`src/rtl/ram_ctrl.sv`:
```
// Byte-writable single-port RAM with a power-up/reset clear sweep, registered
// read port with a valid pulse, sticky access-while-busy error and a byte LED mux.
module ram_ctrl #(
  parameter  int                ADDR_W   = 6,
  parameter  int                DATA_W   = 32,
  parameter  logic [DATA_W-1:0] INIT_VAL = '0,
  localparam int                NB       = DATA_W / 8,
  localparam int                SEL_W    = (NB > 1) ? $clog2(NB) : 1
) (
  input  logic              clk,
  input  logic              rst,
  input  logic [ADDR_W-1:0] Mem_Addr,
  input  logic              Mem_Write,
  input  logic              Mem_Read,
  input  logic [NB-1:0]     Byte_En,
  input  logic [DATA_W-1:0] Data_In,
  input  logic [SEL_W-1:0]  MUX,
  input  logic              Clr_Err,
  output logic [DATA_W-1:0] Data_Out,
  output logic              Rd_Valid,
  output logic              Busy,
  output logic              Err,
  output logic [7:0]        LED
);

  localparam int DEPTH = 2 ** ADDR_W;

  typedef enum logic {
    CLEAR = 1'b0,
    READY = 1'b1
  } state_t;

  state_t            r_state;
  logic [ADDR_W-1:0] r_clr_cnt;
  logic [DATA_W-1:0] r_mem [DEPTH];
  logic [DATA_W-1:0] r_data_out;
  logic              r_rd_valid;
  logic              r_busy;
  logic              r_err;

  logic              w_clearing;
  logic              w_access;
  logic [ADDR_W-1:0] w_wr_addr;
  logic [DATA_W-1:0] w_wr_data;
  logic [NB-1:0]     w_wr_be;
  logic [7:0]        w_bytes [NB];
  logic [7:0]        w_led;

  assign w_clearing = (r_state == CLEAR);
  assign w_access   = Mem_Write | Mem_Read;
  // The sweep owns the write port; user strobes cannot reach the array meanwhile.
  assign w_wr_addr  = w_clearing ? r_clr_cnt : Mem_Addr;

  generate
    for (genvar gi = 0; gi < NB; gi++) begin : g_byte
      assign w_wr_be[gi]          = w_clearing | (Mem_Write & Byte_En[gi]);
      assign w_wr_data[gi*8 +: 8] = w_clearing ? INIT_VAL[gi*8 +: 8] : Data_In[gi*8 +: 8];
      assign w_bytes[gi]          = r_data_out[gi*8 +: 8];
    end
  endgenerate

  // Array kept free of reset so it maps onto block RAM with byte write enables.
  always_ff @(posedge clk) begin
    for (int b = 0; b < NB; b++) begin
      if (w_wr_be[b]) begin
        r_mem[w_wr_addr][b*8 +: 8] <= w_wr_data[b*8 +: 8];
      end
    end
  end

  always_ff @(posedge clk or posedge rst) begin
    if (rst) begin
      r_state    <= CLEAR;
      r_clr_cnt  <= '0;
      r_data_out <= '0;
      r_rd_valid <= 1'b0;
      r_busy     <= 1'b1;
      r_err      <= 1'b0;
    end else begin
      r_rd_valid <= 1'b0;
      case (r_state)
        CLEAR: begin
          r_clr_cnt <= r_clr_cnt + 1'b1;
          if (&r_clr_cnt) begin
            r_state <= READY;
            r_busy  <= 1'b0;
          end
        end
        READY: begin
          // Non-blocking read of the array gives read-first on a same-address write.
          if (Mem_Read) begin
            r_data_out <= r_mem[Mem_Addr];
            r_rd_valid <= 1'b1;
          end
        end
        default: begin
          r_state <= CLEAR;
          r_busy  <= 1'b1;
        end
      endcase

      if (w_clearing && w_access) begin
        r_err <= 1'b1;
      end else if (Clr_Err) begin
        r_err <= 1'b0;
      end
    end
  end

  // Select codes beyond the last byte fall through to zero.
  always_comb begin
    w_led = 8'h00;
    for (int b = 0; b < NB; b++) begin
      if (MUX == SEL_W'(b)) begin
        w_led = w_bytes[b];
      end
    end
  end

  assign Data_Out = r_data_out;
  assign Rd_Valid = r_rd_valid;
  assign Busy     = r_busy;
  assign Err      = r_err;
  assign LED      = w_led;

endmodule
```
`config.mk`:
```
export PLATFORM = asap7
export DESIGN_NAME = ram_ctrl
export DESIGN_NICKNAME = d
export VERILOG_FILES = /design/src/rtl/ram_ctrl.sv
export SDC_FILE = /design/constraint.sdc
export NUM_CORES = 2
export LEC_CHECK = 0
export BUFFER_PORTS_ARGS = -buffer_cell BUFx4_ASAP7_75t_R
export CELL_PAD_IN_SITES_DETAIL_PLACEMENT = 0
export CELL_PAD_IN_SITES_GLOBAL_PLACEMENT = 1
export CORE_AREA = 1 1 70 70.2
export CORNER = BC
export DETAILED_ROUTE_END_ITERATION = 8
export DIE_AREA = 0 0 71 71.2
export HOLD_SLACK_MARGIN = 3.0
export PLACE_DENSITY_LB_ADDON = 0.1
export REMOVE_ABC_BUFFERS = 1
export SLEW_MARGIN = 20
export SYNTH_ARGS = -nofsm -noshare
export SYNTH_HDL_FRONTEND = slang
export SYNTH_SLANG_ARGS = --single-unit
```
`constraint.sdc`:
```
# times in ps, capacitances in fF
create_clock -name clk -period 258 [get_ports clk]
set_clock_uncertainty 5 [all_clocks]
set_input_delay 25.8 -clock clk [delete_from_list [all_inputs] [get_ports clk]]
set_output_delay 25.8 -clock clk [all_outputs]
set_load 5 [all_outputs]
```
`asap7_excerpts/config.mk`:
```
# Some lines of asap7/config.mk
# A value set with ?= is a default, which the design's own settings replace.
export DONT_USE_CELLS          = *x1p*_ASAP7* *xp*_ASAP7*
export DONT_USE_CELLS          += SDF* ICG*
export MIN_ROUTING_LAYER       ?= M2
export MIN_CLK_ROUTING_LAYER   ?= M4
export MAX_ROUTING_LAYER       ?= M7
```
`asap7_excerpts/tech.lef`:
```
# Some lines of asap7/lef/asap7_tech_1x_201209.lef
LAYER M2
  TYPE ROUTING ;
  DIRECTION HORIZONTAL ;
  WIDTH 0.018 ;
  PITCH 0.045 0.036 ;
END M2
LAYER M3
  TYPE ROUTING ;
  DIRECTION VERTICAL ;
  PITCH 0.036 ;
  WIDTH 0.018 ;
END M3
LAYER M4
  TYPE ROUTING ;
  DIRECTION HORIZONTAL ;
  PITCH 0.048 ;
  WIDTH 0.024 ;
END M4
LAYER M5
  TYPE ROUTING ;
  DIRECTION VERTICAL ;
  PITCH 0.048 ;
  WIDTH 0.024 ;
END M5
LAYER M6
  TYPE ROUTING ;
  DIRECTION HORIZONTAL ;
  PITCH 0.064 ;
  WIDTH 0.032 ;
END M6
LAYER M7
  TYPE ROUTING ;
  DIRECTION VERTICAL ;
  PITCH 0.064 ;
  WIDTH 0.032 ;
  TYPE ROUTING ;
  DIRECTION VERTICAL ;
END M7
# Some lines of asap7/lef/asap7sc7p5t_28_R_1x_220121a.lef
SITE asap7sc7p5t
  CLASS CORE ;
  SIZE 0.054 BY 0.270 ;
END asap7sc7p5t
```
`asap7_excerpts/setRC.tcl`:
```
# Some lines of asap7/setRC.tcl
# Resistance in kohm and capacitance in fF, per um of wire. Final timing uses extracted values instead.
set_layer_rc -layer M2 -resistance 4.62311E-02 -capacitance 1.84542E-01
set_layer_rc -layer M3 -resistance 3.63251E-02 -capacitance 1.53955E-01
set_layer_rc -layer M4 -resistance 2.03083E-02 -capacitance 1.89434E-01
set_layer_rc -layer M5 -resistance 1.93005E-02 -capacitance 1.71593E-01
set_layer_rc -layer M6 -resistance 1.18619E-02 -capacitance 1.76146E-01
set_layer_rc -layer M7 -resistance 1.25311E-02 -capacitance 1.47030E-01
set_wire_rc -signal -resistance 3.23151E-02 -capacitance 1.73323E-01
set_wire_rc -clock -resistance 5.13971E-02 -capacitance 1.44549E-01
```
`asap7_excerpts/cells.lib`:
```
/* Excerpt of the cell library that the flow read, with its values unchanged. Cells: for some kinds
   of gate, the type with the most instances after synthesis. Some cells of the worst setup path
   after synthesis are included. Some of that path's arcs have their delay table, with only the
   index points near the path's slews and loads. Of an arc's conditions, only those that set its
   delay on the path are kept. Units and nominal conditions, the same in each file, are given once.
   Other cells, attributes and tables are omitted. */
/* asap7/lib/NLDM/asap7sc7p5t_AO_RVT_FF_nldm_211120.lib.gz */
library (asap7sc7p5t_AO_RVT_FF_nldm_211120) {
  delay_model : table_lookup;
  capacitive_load_unit (1,ff);
  leakage_power_unit : "1pW";
  time_unit : "1ps";
  voltage_unit : "1V";
  nom_temperature : 0;
  nom_voltage : 0.77;
  operating_conditions (PVT_0P77V_0C) {
    process : 1;
    temperature : 0;
    voltage : 0.77;
  }
  lu_table_template (delay_template_7x7_x1) {
    variable_1 : input_net_transition;
    variable_2 : total_output_net_capacitance;
  }
  cell (AO21x1_ASAP7_75t_R) {
    area : 0.08748;
    leakage_power () {
      value : 82.0151;
    }
    pin (Y) {
      direction : output;
      function : "(A1 * A2) + (B)";
      max_capacitance : 46.08;
      timing () {
        related_pin : "B";
        timing_sense : positive_unate;
        timing_type : combinational;
        when : "(!A1 * A2)";
        cell_fall (delay_template_7x7_x1) {
          index_1 ("20, 40, 80");
          index_2 ("0.72, 1.44");
          values ( \
            "18.1893, 20.3957", \
            "21.4145, 23.7052", \
            "26.231, 28.6314" \
          );
        }
      }
    }
    pin (A1) {
      direction : input;
      capacitance : 0.620008;
    }
    pin (A2) {
      direction : input;
      capacitance : 0.634173;
    }
    pin (B) {
      direction : input;
      capacitance : 0.634463;
    }
  }
}
/* asap7/lib/NLDM/asap7sc7p5t_INVBUF_RVT_FF_nldm_220122.lib.gz */
library (asap7sc7p5t_INVBUF_RVT_FF_nldm_211120) {
  lu_table_template (delay_template_7x7_x1) {
    variable_1 : input_net_transition;
    variable_2 : total_output_net_capacitance;
  }
  cell (BUFx3_ASAP7_75t_R) {
    area : 0.08748;
    pin (Y) {
      direction : output;
      function : "A";
      max_capacitance : 92.16;
      timing () {
        related_pin : "A";
        timing_sense : positive_unate;
        timing_type : combinational;
        cell_fall (delay_template_7x7_x1) {
          index_1 ("10, 20, 40, 80");
          index_2 ("5.76, 11.52");
          values ( \
            "18.1104, 22.91", \
            "21.196, 26.0084", \
            "26.0286, 30.9357", \
            "32.795, 37.8172" \
          );
        }
      }
    }
    pin (A) {
      direction : input;
      capacitance : 0.693513;
    }
  }
  cell (INVx1_ASAP7_75t_R) {
    area : 0.04374;
    leakage_power () {
      value : 32.6162;
    }
    pin (Y) {
      direction : output;
      function : "!A";
      max_capacitance : 46.08;
    }
    pin (A) {
      direction : input;
      capacitance : 0.683716;
    }
  }
}
/* asap7/lib/NLDM/asap7sc7p5t_OA_RVT_FF_nldm_211120.lib.gz */
library (asap7sc7p5t_OA_RVT_FF_nldm_211120) {
  cell (OA211x2_ASAP7_75t_R) {
    area : 0.11664;
    leakage_power () {
      value : 109.87;
    }
    pin (Y) {
      direction : output;
      function : "(A1 * B * C) + (A2 * B * C)";
      max_capacitance : 92.16;
    }
    pin (A1) {
      direction : input;
      capacitance : 0.541166;
    }
    pin (A2) {
      direction : input;
      capacitance : 0.570419;
    }
    pin (B) {
      direction : input;
      capacitance : 0.437017;
    }
    pin (C) {
      direction : input;
      capacitance : 0.447261;
    }
  }
}
/* asap7/lib/NLDM/asap7sc7p5t_SIMPLE_RVT_FF_nldm_211120.lib.gz */
library (asap7sc7p5t_SIMPLE_RVT_FF_nldm_250407) {
  lu_table_template (delay_template_7x7) {
    variable_1 : input_net_transition;
    variable_2 : total_output_net_capacitance;
  }
  cell (AND2x2_ASAP7_75t_R) {
    area : 0.08748;
    pin (Y) {
      direction : output;
      function : "(A * B)";
      max_capacitance : 92.16;
      timing () {
        related_pin : "A";
        timing_sense : positive_unate;
        timing_type : combinational;
        cell_fall (delay_template_7x7) {
          index_1 ("5, 10, 20, 40");
          index_2 ("2.88, 5.76, 11.52");
          values ( \
            "17.0451, 20.8803, 27.86", \
            "18.7461, 22.5859, 29.5735", \
            "22.0731, 25.917, 32.9184", \
            "27.4386, 31.3662, 38.4146" \
          );
        }
      }
    }
    pin (A) {
      direction : input;
      capacitance : 0.565527;
    }
    pin (B) {
      direction : input;
      capacitance : 0.577011;
    }
  }
  cell (NOR2x1_ASAP7_75t_R) {
    area : 0.08748;
    cell_leakage_power : 45.8729;
    leakage_power () {
      value : 45.8729;
    }
    pin (Y) {
      direction : output;
      function : "(!A * !B)";
      max_capacitance : 46.08;
      timing () {
        related_pin : "B";
        timing_sense : negative_unate;
        timing_type : combinational;
        cell_rise (delay_template_7x7) {
          index_1 ("10, 20, 40");
          index_2 ("0.72, 1.44");
          values ( \
            "7.35075, 9.4301", \
            "9.11875, 11.9025", \
            "11.4874, 15.1058" \
          );
        }
      }
    }
    pin (A) {
      direction : input;
      capacitance : 1.08944;
    }
    pin (B) {
      direction : input;
      capacitance : 1.10419;
    }
  }
}
/* asap7/lib/NLDM/asap7sc7p5t_SEQ_RVT_FF_nldm_220123.lib */
library (asap7sc7p5t_SEQ_RVT_FF_nldm_220123) {
  lu_table_template (delay_template_7x7) {
    variable_1 : input_net_transition;
    variable_2 : total_output_net_capacitance;
  }
  cell (DFFASRHQNx1_ASAP7_75t_R) {
    area : 0.37908;
    pin (QN) {
      direction : output;
      function : "IQN";
      max_capacitance : 46.08;
      timing () {
        related_pin : "CLK";
        timing_sense : non_unate;
        timing_type : rising_edge;
        cell_fall (delay_template_7x7) {
          index_1 ("5, 10");
          index_2 ("1.44, 2.88");
          values ( \
            "40.4407, 46.7566", \
            "41.9779, 48.2945" \
          );
        }
      }
    }
    pin (CLK) {
      direction : input;
      capacitance : 0.503152;
    }
    pin (D) {
      direction : input;
      capacitance : 0.623429;
    }
    pin (RESETN) {
      direction : input;
      capacitance : 0.802909;
    }
    pin (SETN) {
      direction : input;
      capacitance : 1.16446;
    }
    ff (IQN,IQNN) {
      clear : "!SETN";
      clocked_on : "CLK";
      next_state : "!D";
      preset : "!RESETN";
    }
  }
  cell (DFFHQNx1_ASAP7_75t_R) {
    area : 0.2916;
    leakage_power () {
      value : 150.698;
    }
    pin (QN) {
      direction : output;
      function : "IQN";
      max_capacitance : 46.08;
    }
    pin (CLK) {
      direction : input;
      capacitance : 0.52201;
    }
    pin (D) {
      direction : input;
      capacitance : 0.62135;
    }
    ff (IQN,IQNN) {
      clocked_on : "CLK";
      next_state : "!D";
    }
  }
}
```
Word-level counts from Yosys, hierarchy flattened

Memories as Yosys holds them, arrays and structs flattened. A register that Yosys moved wholly into a read port is not among the register bits.
Cells that the tools add are included.

Bits in registers: 10
Bits in writable memories: 2,048
Input bits: 49
Output and inout port bits: 43
Logic and storage cells: 49
Memories: 1

Add/subtract/negate cells: 1
Equality and inequality tests: 3
Multiplexer cells: 23
Bitwise logic cells: 10
Reductions and logical operators: 6

Memories:

| name  | depth | width | rd ports | clocked after Yosys merged registers in | write ports | line | source |
|---|---|---|---|---|---|---|---|
| r_mem | 64    | 32    | 1        | 1                                       | 1           | 35   | `logic [DATA_W-1:0] r_mem [DEPTH];` |

Operator list:

| operator                                             | number |
|---|---|
| 2-to-1 mux 8 bit                                     | 8 |
| 2-to-1 mux 1 bit                                     | 14 |
| AND reduction 7 bit                                  | 1 |
| adder 6 x 1 -> 6 bit (second input constant)         | 1 |
| 2-to-1 mux 6 bit                                     | 1 |
| AND reduction 6 bit                                  | 1 |
| OR 1 bit                                             | 5 |
| bitwise AND 1 bit                                    | 4 |
| equality test 2 bit (second input constant)          | 2 |
| equality test 2 x 1 -> 1 bit (second input constant) | 1 |
| zero test 2 bit                                      | 1 |
| AND reduction 2 bit                                  | 1 |
| nonzero test 2 bit                                   | 1 |
| logical AND 1 bit                                    | 1 |
| NOT 1 bit                                            | 1 |

Longest topological paths before layout

Word-level depth: 5
Gate-level depth with buffers: 12
Mapped depth without buffers: 7

Least setup slack after synthesis

No wires, ideal clock.

Path kind: reg2reg
Start point: reg r_state
End point: mem r_mem[32][21]
Setup time: 15.2 ps
Arrival time: 243.7 ps
Data required time: 237.8 ps
Path slack: -5.9 ps
Stages on the path, launching flop included: 11
Path buffers: 5
Clock period less this slack: 263.9 ps
Cells stage by stage: DFFASRHQNx1 > BUFx3 > BUFx2 > AO21x1 > BUFx2 > BUFx3 > AND2x2 > AND2x2 > BUFx2 > NOR2x1 > AO21x1

Word-level cells in the longest chain between the ends: 4
Elaborated cells between the ends (all ways): 6
Classes of those cells: mux (4); bitwise (2)

Ends and longest elaborated chain:

| what                                   | line | source |
|---|---|---|
| start: declaration                     | 33   | `state_t r_state;` |
| start signal: assignment               | 73   | `r_state <= CLEAR;` |
| start signal: assignment               | 85   | `r_state <= READY;` |
| start signal: assignment               | 97   | `r_state <= CLEAR;` |
| NOT 1 bit                              | -    |  |
| OR 1 bit                               | 56   | `assign w_wr_be[gi] = w_clearing \| (Mem_Write & Byte_En[gi]);` |
| 2-to-1 mux 1 bit                       | 65   | `if (w_wr_be[b]) begin` |
| 2-to-1 mux 1 bit (implied by the code) | 66   | `r_mem[w_wr_addr][b*8 +: 8] <= w_wr_data[b*8 +: 8];` |
| end: declaration                       | 35   |  |

Several ways; a longest one is shown, not always the timed one.

Worst setup path after layout

Start point: reg r_state
End point: mem r_mem[57][19]

The elaborated chain is that of the path after synthesis.

Use of the excerpt's cells after synthesis

Cells by type:

| cell                          | number | total area (um2) |
|---|---|---|
| AO21x1                        | 2,311  | 202.166 |
| NOR2x1                        | 2,059  | 180.121 |
| DFFHQNx1                      | 2,048  | 597.197 |
| OA211x2                       | 983    | 114.657 |
| INVx1                         | 907    | 39.672 |
| AND2x2                        | 363    | 31.755 |
| BUFx3                         | 173    | 15.134 |
| DFFASRHQNx1                   | 42     | 15.921 |
| types not in the excerpt (23) | 2,560  | 225.553 |
| total                         | 11,446 | 1,422.177 |

Worst setup path after synthesis, arc by arc

No wires, ideal clock.

Path kind: reg2reg
Clock arrival at the launching flip-flop: 0.0 ps

Arc by arc:

| cell        | arc       | edge in and out | input slew (ps) | load capacitance (fF) | cell delay (ps) | output arrival (ps) |
|---|---|---|---|---|---|---|
| DFFASRHQNx1 | CLK -> QN | rise -> fall    | 0.0             | 2.67                  | 44.3            | 44.3 |
| BUFx3       | A -> Y    | fall -> fall    | 25.7            | 6.91                  | 23.5            | 67.8 |
| BUFx2       | A -> Y    | fall -> fall    | 15.0            | 8.32                  | 25.7            | 93.5 |
| AO21x1      | B -> Y    | fall -> fall    | 23.5            | 0.58                  | 18.3            | 111.8 |
| BUFx2       | A -> Y    | fall -> fall    | 6.8             | 5.09                  | 19.1            | 130.9 |
| BUFx3       | A -> Y    | fall -> fall    | 15.7            | 6.28                  | 20.3            | 151.2 |
| AND2x2      | A -> Y    | fall -> fall    | 13.7            | 3.33                  | 20.6            | 171.8 |
| AND2x2      | A -> Y    | fall -> fall    | 11.8            | 7.19                  | 24.9            | 196.7 |
| BUFx2       | A -> Y    | fall -> fall    | 21.0            | 7.25                  | 26.2            | 222.9 |
| NOR2x1      | B -> Y    | fall -> rise    | 21.1            | 0.63                  | 8.9             | 231.8 |
| AO21x1      | B -> Y    | rise -> rise    | 11.6            | 0.62                  | 11.9            | 243.7 |

Arrival time: 243.7 ps
Data required time: 237.8 ps
Path slack: -5.9 ps

==> results.py <==
metrics = {
    "clock_tree": {
        "cts_tree": "built",
        "clkTransAtPathRegs_ps": 16,
        "cts_max_path_buffers": 4,
        "cts.sinks": 2090,
        "clock_latency_ps": 108,
        "ctsHtreeMaxLevel": 3,
        "cts_made_buffers": 125,
        "root_buffer": "BUFx16f",
    },
    "power": {
        "power_density_nw_per_um2": 15780,
        "switching_share_pct": 21.53,
        "total_power_w": 0.02643,
        "p_int_w": 0.02074,
        "leakage_nw": 1256,
        "clkPwrFrac_pct": 47.8,
        "p_comb_share_pct": 6.6,
        "seq_power_share_pct": 45.6,
        "switchingPower_w": 0.005688,
        "peakVddDrop_v": 0.009987,
    },
    "timing": {
        "rsz0062_at_grt": "true",
        "layout_setup_ws_ps": -35.65,
        "relSlewSlack_pct": 59.36,
        "post-route-period-util_pct": 113.8,
        "max_freq_mhz": 3405,
        "hold_viol_final": 0,
        "period_minus_slack_ps": 293.7,
        "setup_violations": 2056,
        "worst_slew_pin_slew_ps": 130.0,
        "slew_violations": 0,
    },
    "floorplanning": {
        "die_w_um": 71,
        "num_rows": 256,
        "die-area_um2": 5055,
        "initial_core_util_pct": 29.84,
        "core-area_um2": 4766,
        "dieHeight_um": 71.20,
        "num_io_pins": 92,
    },
    "route": {
        "avgRoutedWirePerCell_um": 3.632,
        "initialDrtViolationCount": 2328,
        "drt-pass1-iter-count": 6,
        "drc_errors": 0,
        "num_vias": 106400,
        "ant_nets": 0,
        "wl_mm": 48.03,
        "post_drt_via_cell_ratio": 8.045,
    },
    "synth": {
        "avgSynthCellArea_um2": 0.1243,
        "ys.warnings.count": 1,
        "synth_area_um2": 1422,
        "synth-seq-cells": 2090,
        "synthCells": 11450,
        "seq_area_frac_synth_pct": 43.11,
        "yosys.cell_types.count": 31,
    },
    "cells_and_area": {
        "nets": 12400,
        "syn_to_final_growth_pct": 17.76,
        "seq_area_um2": 613.1,
        "fin_util_pct": 35.14,
        "num_antenna_cells": 0,
        "fill_cells": 22220,
        "fin_area_um2": 1675,
        "multi_input_comb_area_um2": 721.1,
        "drive_gt1_share_pct": 30.79,
    },
    "outcome": {
        "outcome": "complete, but fails checks",
        "violations": "setup timing",
    },
    "placed_design": {
        "dpl_cell_area_um2": 1516,
        "port-buffer-count": 91,
        "place_ws_ps": -72.77,
        "dp_hpwl_mm": 33.11,
        "gp_congestion": 0.5713,
    },
    "critical_path": {
        "path_common_cell": "BUFx6f",
        "cp-start-kind": "flop",
        "required_ps": 343,
        "crit_chain": "INVx2 > BUFx6f > BUFx6f > AND2x4 > AO21x2 > AND3x4 > BUFx6f > BUFx12f > AND3x4 > BUFx12f > NOR2x2 > AO21x1",
        "endpoint_kind": "flop",
        "path_max_fanout": 8,
        "crit_family": "buffers and inverters",
        "worstSetupPathType": "flop to flop",
        "critPathBufInv": 6,
        "arrival_ps": 378,
        "max_stage_delay_ps": 52,
        "critPathSlowestCell": "DFFASRHQNx1",
    },
    "run": {
        "cap_viol_max_count": 0,
    },
    "global_route": {
        "grt.overflow.total": 0,
        "grt_start_max_net_pins": 42,
        "grt_pass1_vias": 89210,
        "grtUsageTotal_pct": 10.72,
        "grt_pass1_wl_mm": 63.98,
    },
    "worst_hold_path": {
        "holdCritPathClass": "input port to flop",
    },
}
power by group through the flow:
| stage | clock network [W] | registers, W | logic, W |
|---|---|---|---|
| after global routing | 0.0131 | 0.0120 | 0.00182 |
| after CTS | 0.0128 | 0.0121 | 0.00175 |
| after floorplan | 0 | 0.0125 | 0.000901 |
| after detailed placement | 0 | 0.0125 | 0.00168 |
| after global placement | 0 | 0.0125 | 0.00169 |
| final | 0.0126 | 0.0121 | 0.00174 |
path summary, 6_finish.rpt:
path	from	endpoint	slack, ps	cells past startpoint
max in group asynchronous	rst	Data_Out[14]	126	12
min in group asynchronous	rst	Data_Out[27]	47	11
setup reg to reg	r_state	r_mem[57][19]	-36	12
setup / recovery	r_state	r_mem[57][19]	-36	12
hold / removal	Data_In[17]	r_mem[47][17]	17	8
hold reg to reg	r_mem[58][10]	r_mem[58][10]	44	2
per-layer routing:
metal | routed length [µm] | global-route usage (%) | up-vias | share of wire [%]
M7 | 0 | 0 | - | 0
M6 | 0 | 0 | 0 | 0
M5 | 643 | 1.073 | 0 | 1.3
M4 | 3285 | 2.120 | 339 | 6.8
M3 | 22520 | 21.46 | 4815 | 47
M2 | 21590 | 27.37 | 61660 | 45
M1 | - | - | 39580 | -
synthesized netlist by cell type (all sizes together):
cell type | n | share of area, %
BUF | 982 | 5.4
TIEHI | 1 | 0.0031
XOR2 | 1 | 0.011
OA211 | 983 | 8.1
DFFHQN | 2048 | 42
AO21 | 2311 | 14
OR4 | 70 | 0.50
OAI21 | 18 | 0.15
AOI211 | 19 | 0.23
OA33 | 9 | 0.092
AOI21 | 29 | 0.24
NAND2 | 906 | 5.6
NOR2 | 2059 | 13
AND3 | 153 | 0.94
OR2 | 69 | 0.42
OR3 | 284 | 1.7
INV | 909 | 2.8
NOR3 | 6 | 0.068
XNOR2 | 4 | 0.045
AND2 | 387 | 2.5
OA21 | 114 | 0.82
AND4 | 1 | 0.0072
DFFASRHQN | 42 | 1.1
OR5 | 20 | 0.16
AO33 | 21 | 0.22
registers in the layout, summed over array words and instances, names as in the netlist:
register / flops
Err: 1
r_clr_cnt: 6
Rd_Valid: 1
r_state: 1
Busy: 1
Data_Out: 32
r_mem: 2048
through the flow:
| stage | instances | setup TNS [ps] | hold slack [ps] |
|---|---|---|---|
| 6_report | 13220 | -32839 | 16.72 |
| 2_1_floorplan | 10510 | -875460 | 26.62 |
| 3_5_place_dp | 12560 | -44453 | 42.00 |
| 5_1_grt | 13220 | -48650 | 3.688 |
| 4_1_cts | 13110 | -13078 | 3.186 |
| 3_3_place_gp | 12560 | -44472 | 41.91 |
cell type report:
class | instances | share of cell area, %
Clock buffer | 209 | 4.065
Clock inverter | 18 | 0.1236
Inverter | 909 | 2.424
Multi-Input combinational cell | 7487 | 43.06
Sequential cell | 2090 | 36.61
Tap cell | 770 | 1.341
Tie cell | 42 | 0.1097
Timing Repair Buffer | 1699 | 12.27
cells in the final DEF (no fill, tap or decap), types with 43 or more instances in the layout:
cell	instances
OR2x2	67
INVx1	875
BUFx12f	105
OA211x2	983
OR3x1	284
NOR2x2	203
OA21x2	114
BUFx3	597
BUFx4	67
OR4x1	70
AND2x2	235
AO21x1	2298
NAND2x1	902
AND3x4	43
BUFx2	246
AND2x4	144
NOR2x1	1856
BUFx6f	670
DFFHQNx1	2048
BUFx4f	63
BUFx24	127
AND3x1	110
timing repair:
| item | in CTS | in global routing |
|---|---|---|
| pin swaps | 79 | 91 |
| endpoints found under the setup margin | 2048 | 2080 |
| cloned | 35 | 45 |
| gates resized for setup | 555 | 461 |
| endpoints found under the hold margin | 2124 | 3 |
| hold buffers | 231 | 2 |
| setup buffers | 58 | 90 |
logic make-up after synthesis:
family | after synthesis | share of synthesized area, %
DFF | 2090 | 43.11
other | 1 | 0.003076
AOI/OAI and AO/OA | 3504 | 24.02
and+or+nand+nor | 3955 | 24.57
xor gates and xnor gates | 5 | 0.05639
buffers and inverters | 1891 | 8.236
tightest hold or removal path: stages:
cell	delay [ps]
BUFx2	10
BUFx2	12
BUFx2	12
BUFx2	12
BUFx4	17
BUFx2	13
AND2x6	18
AO21x1	16
(Power assumes the default switching activity.)
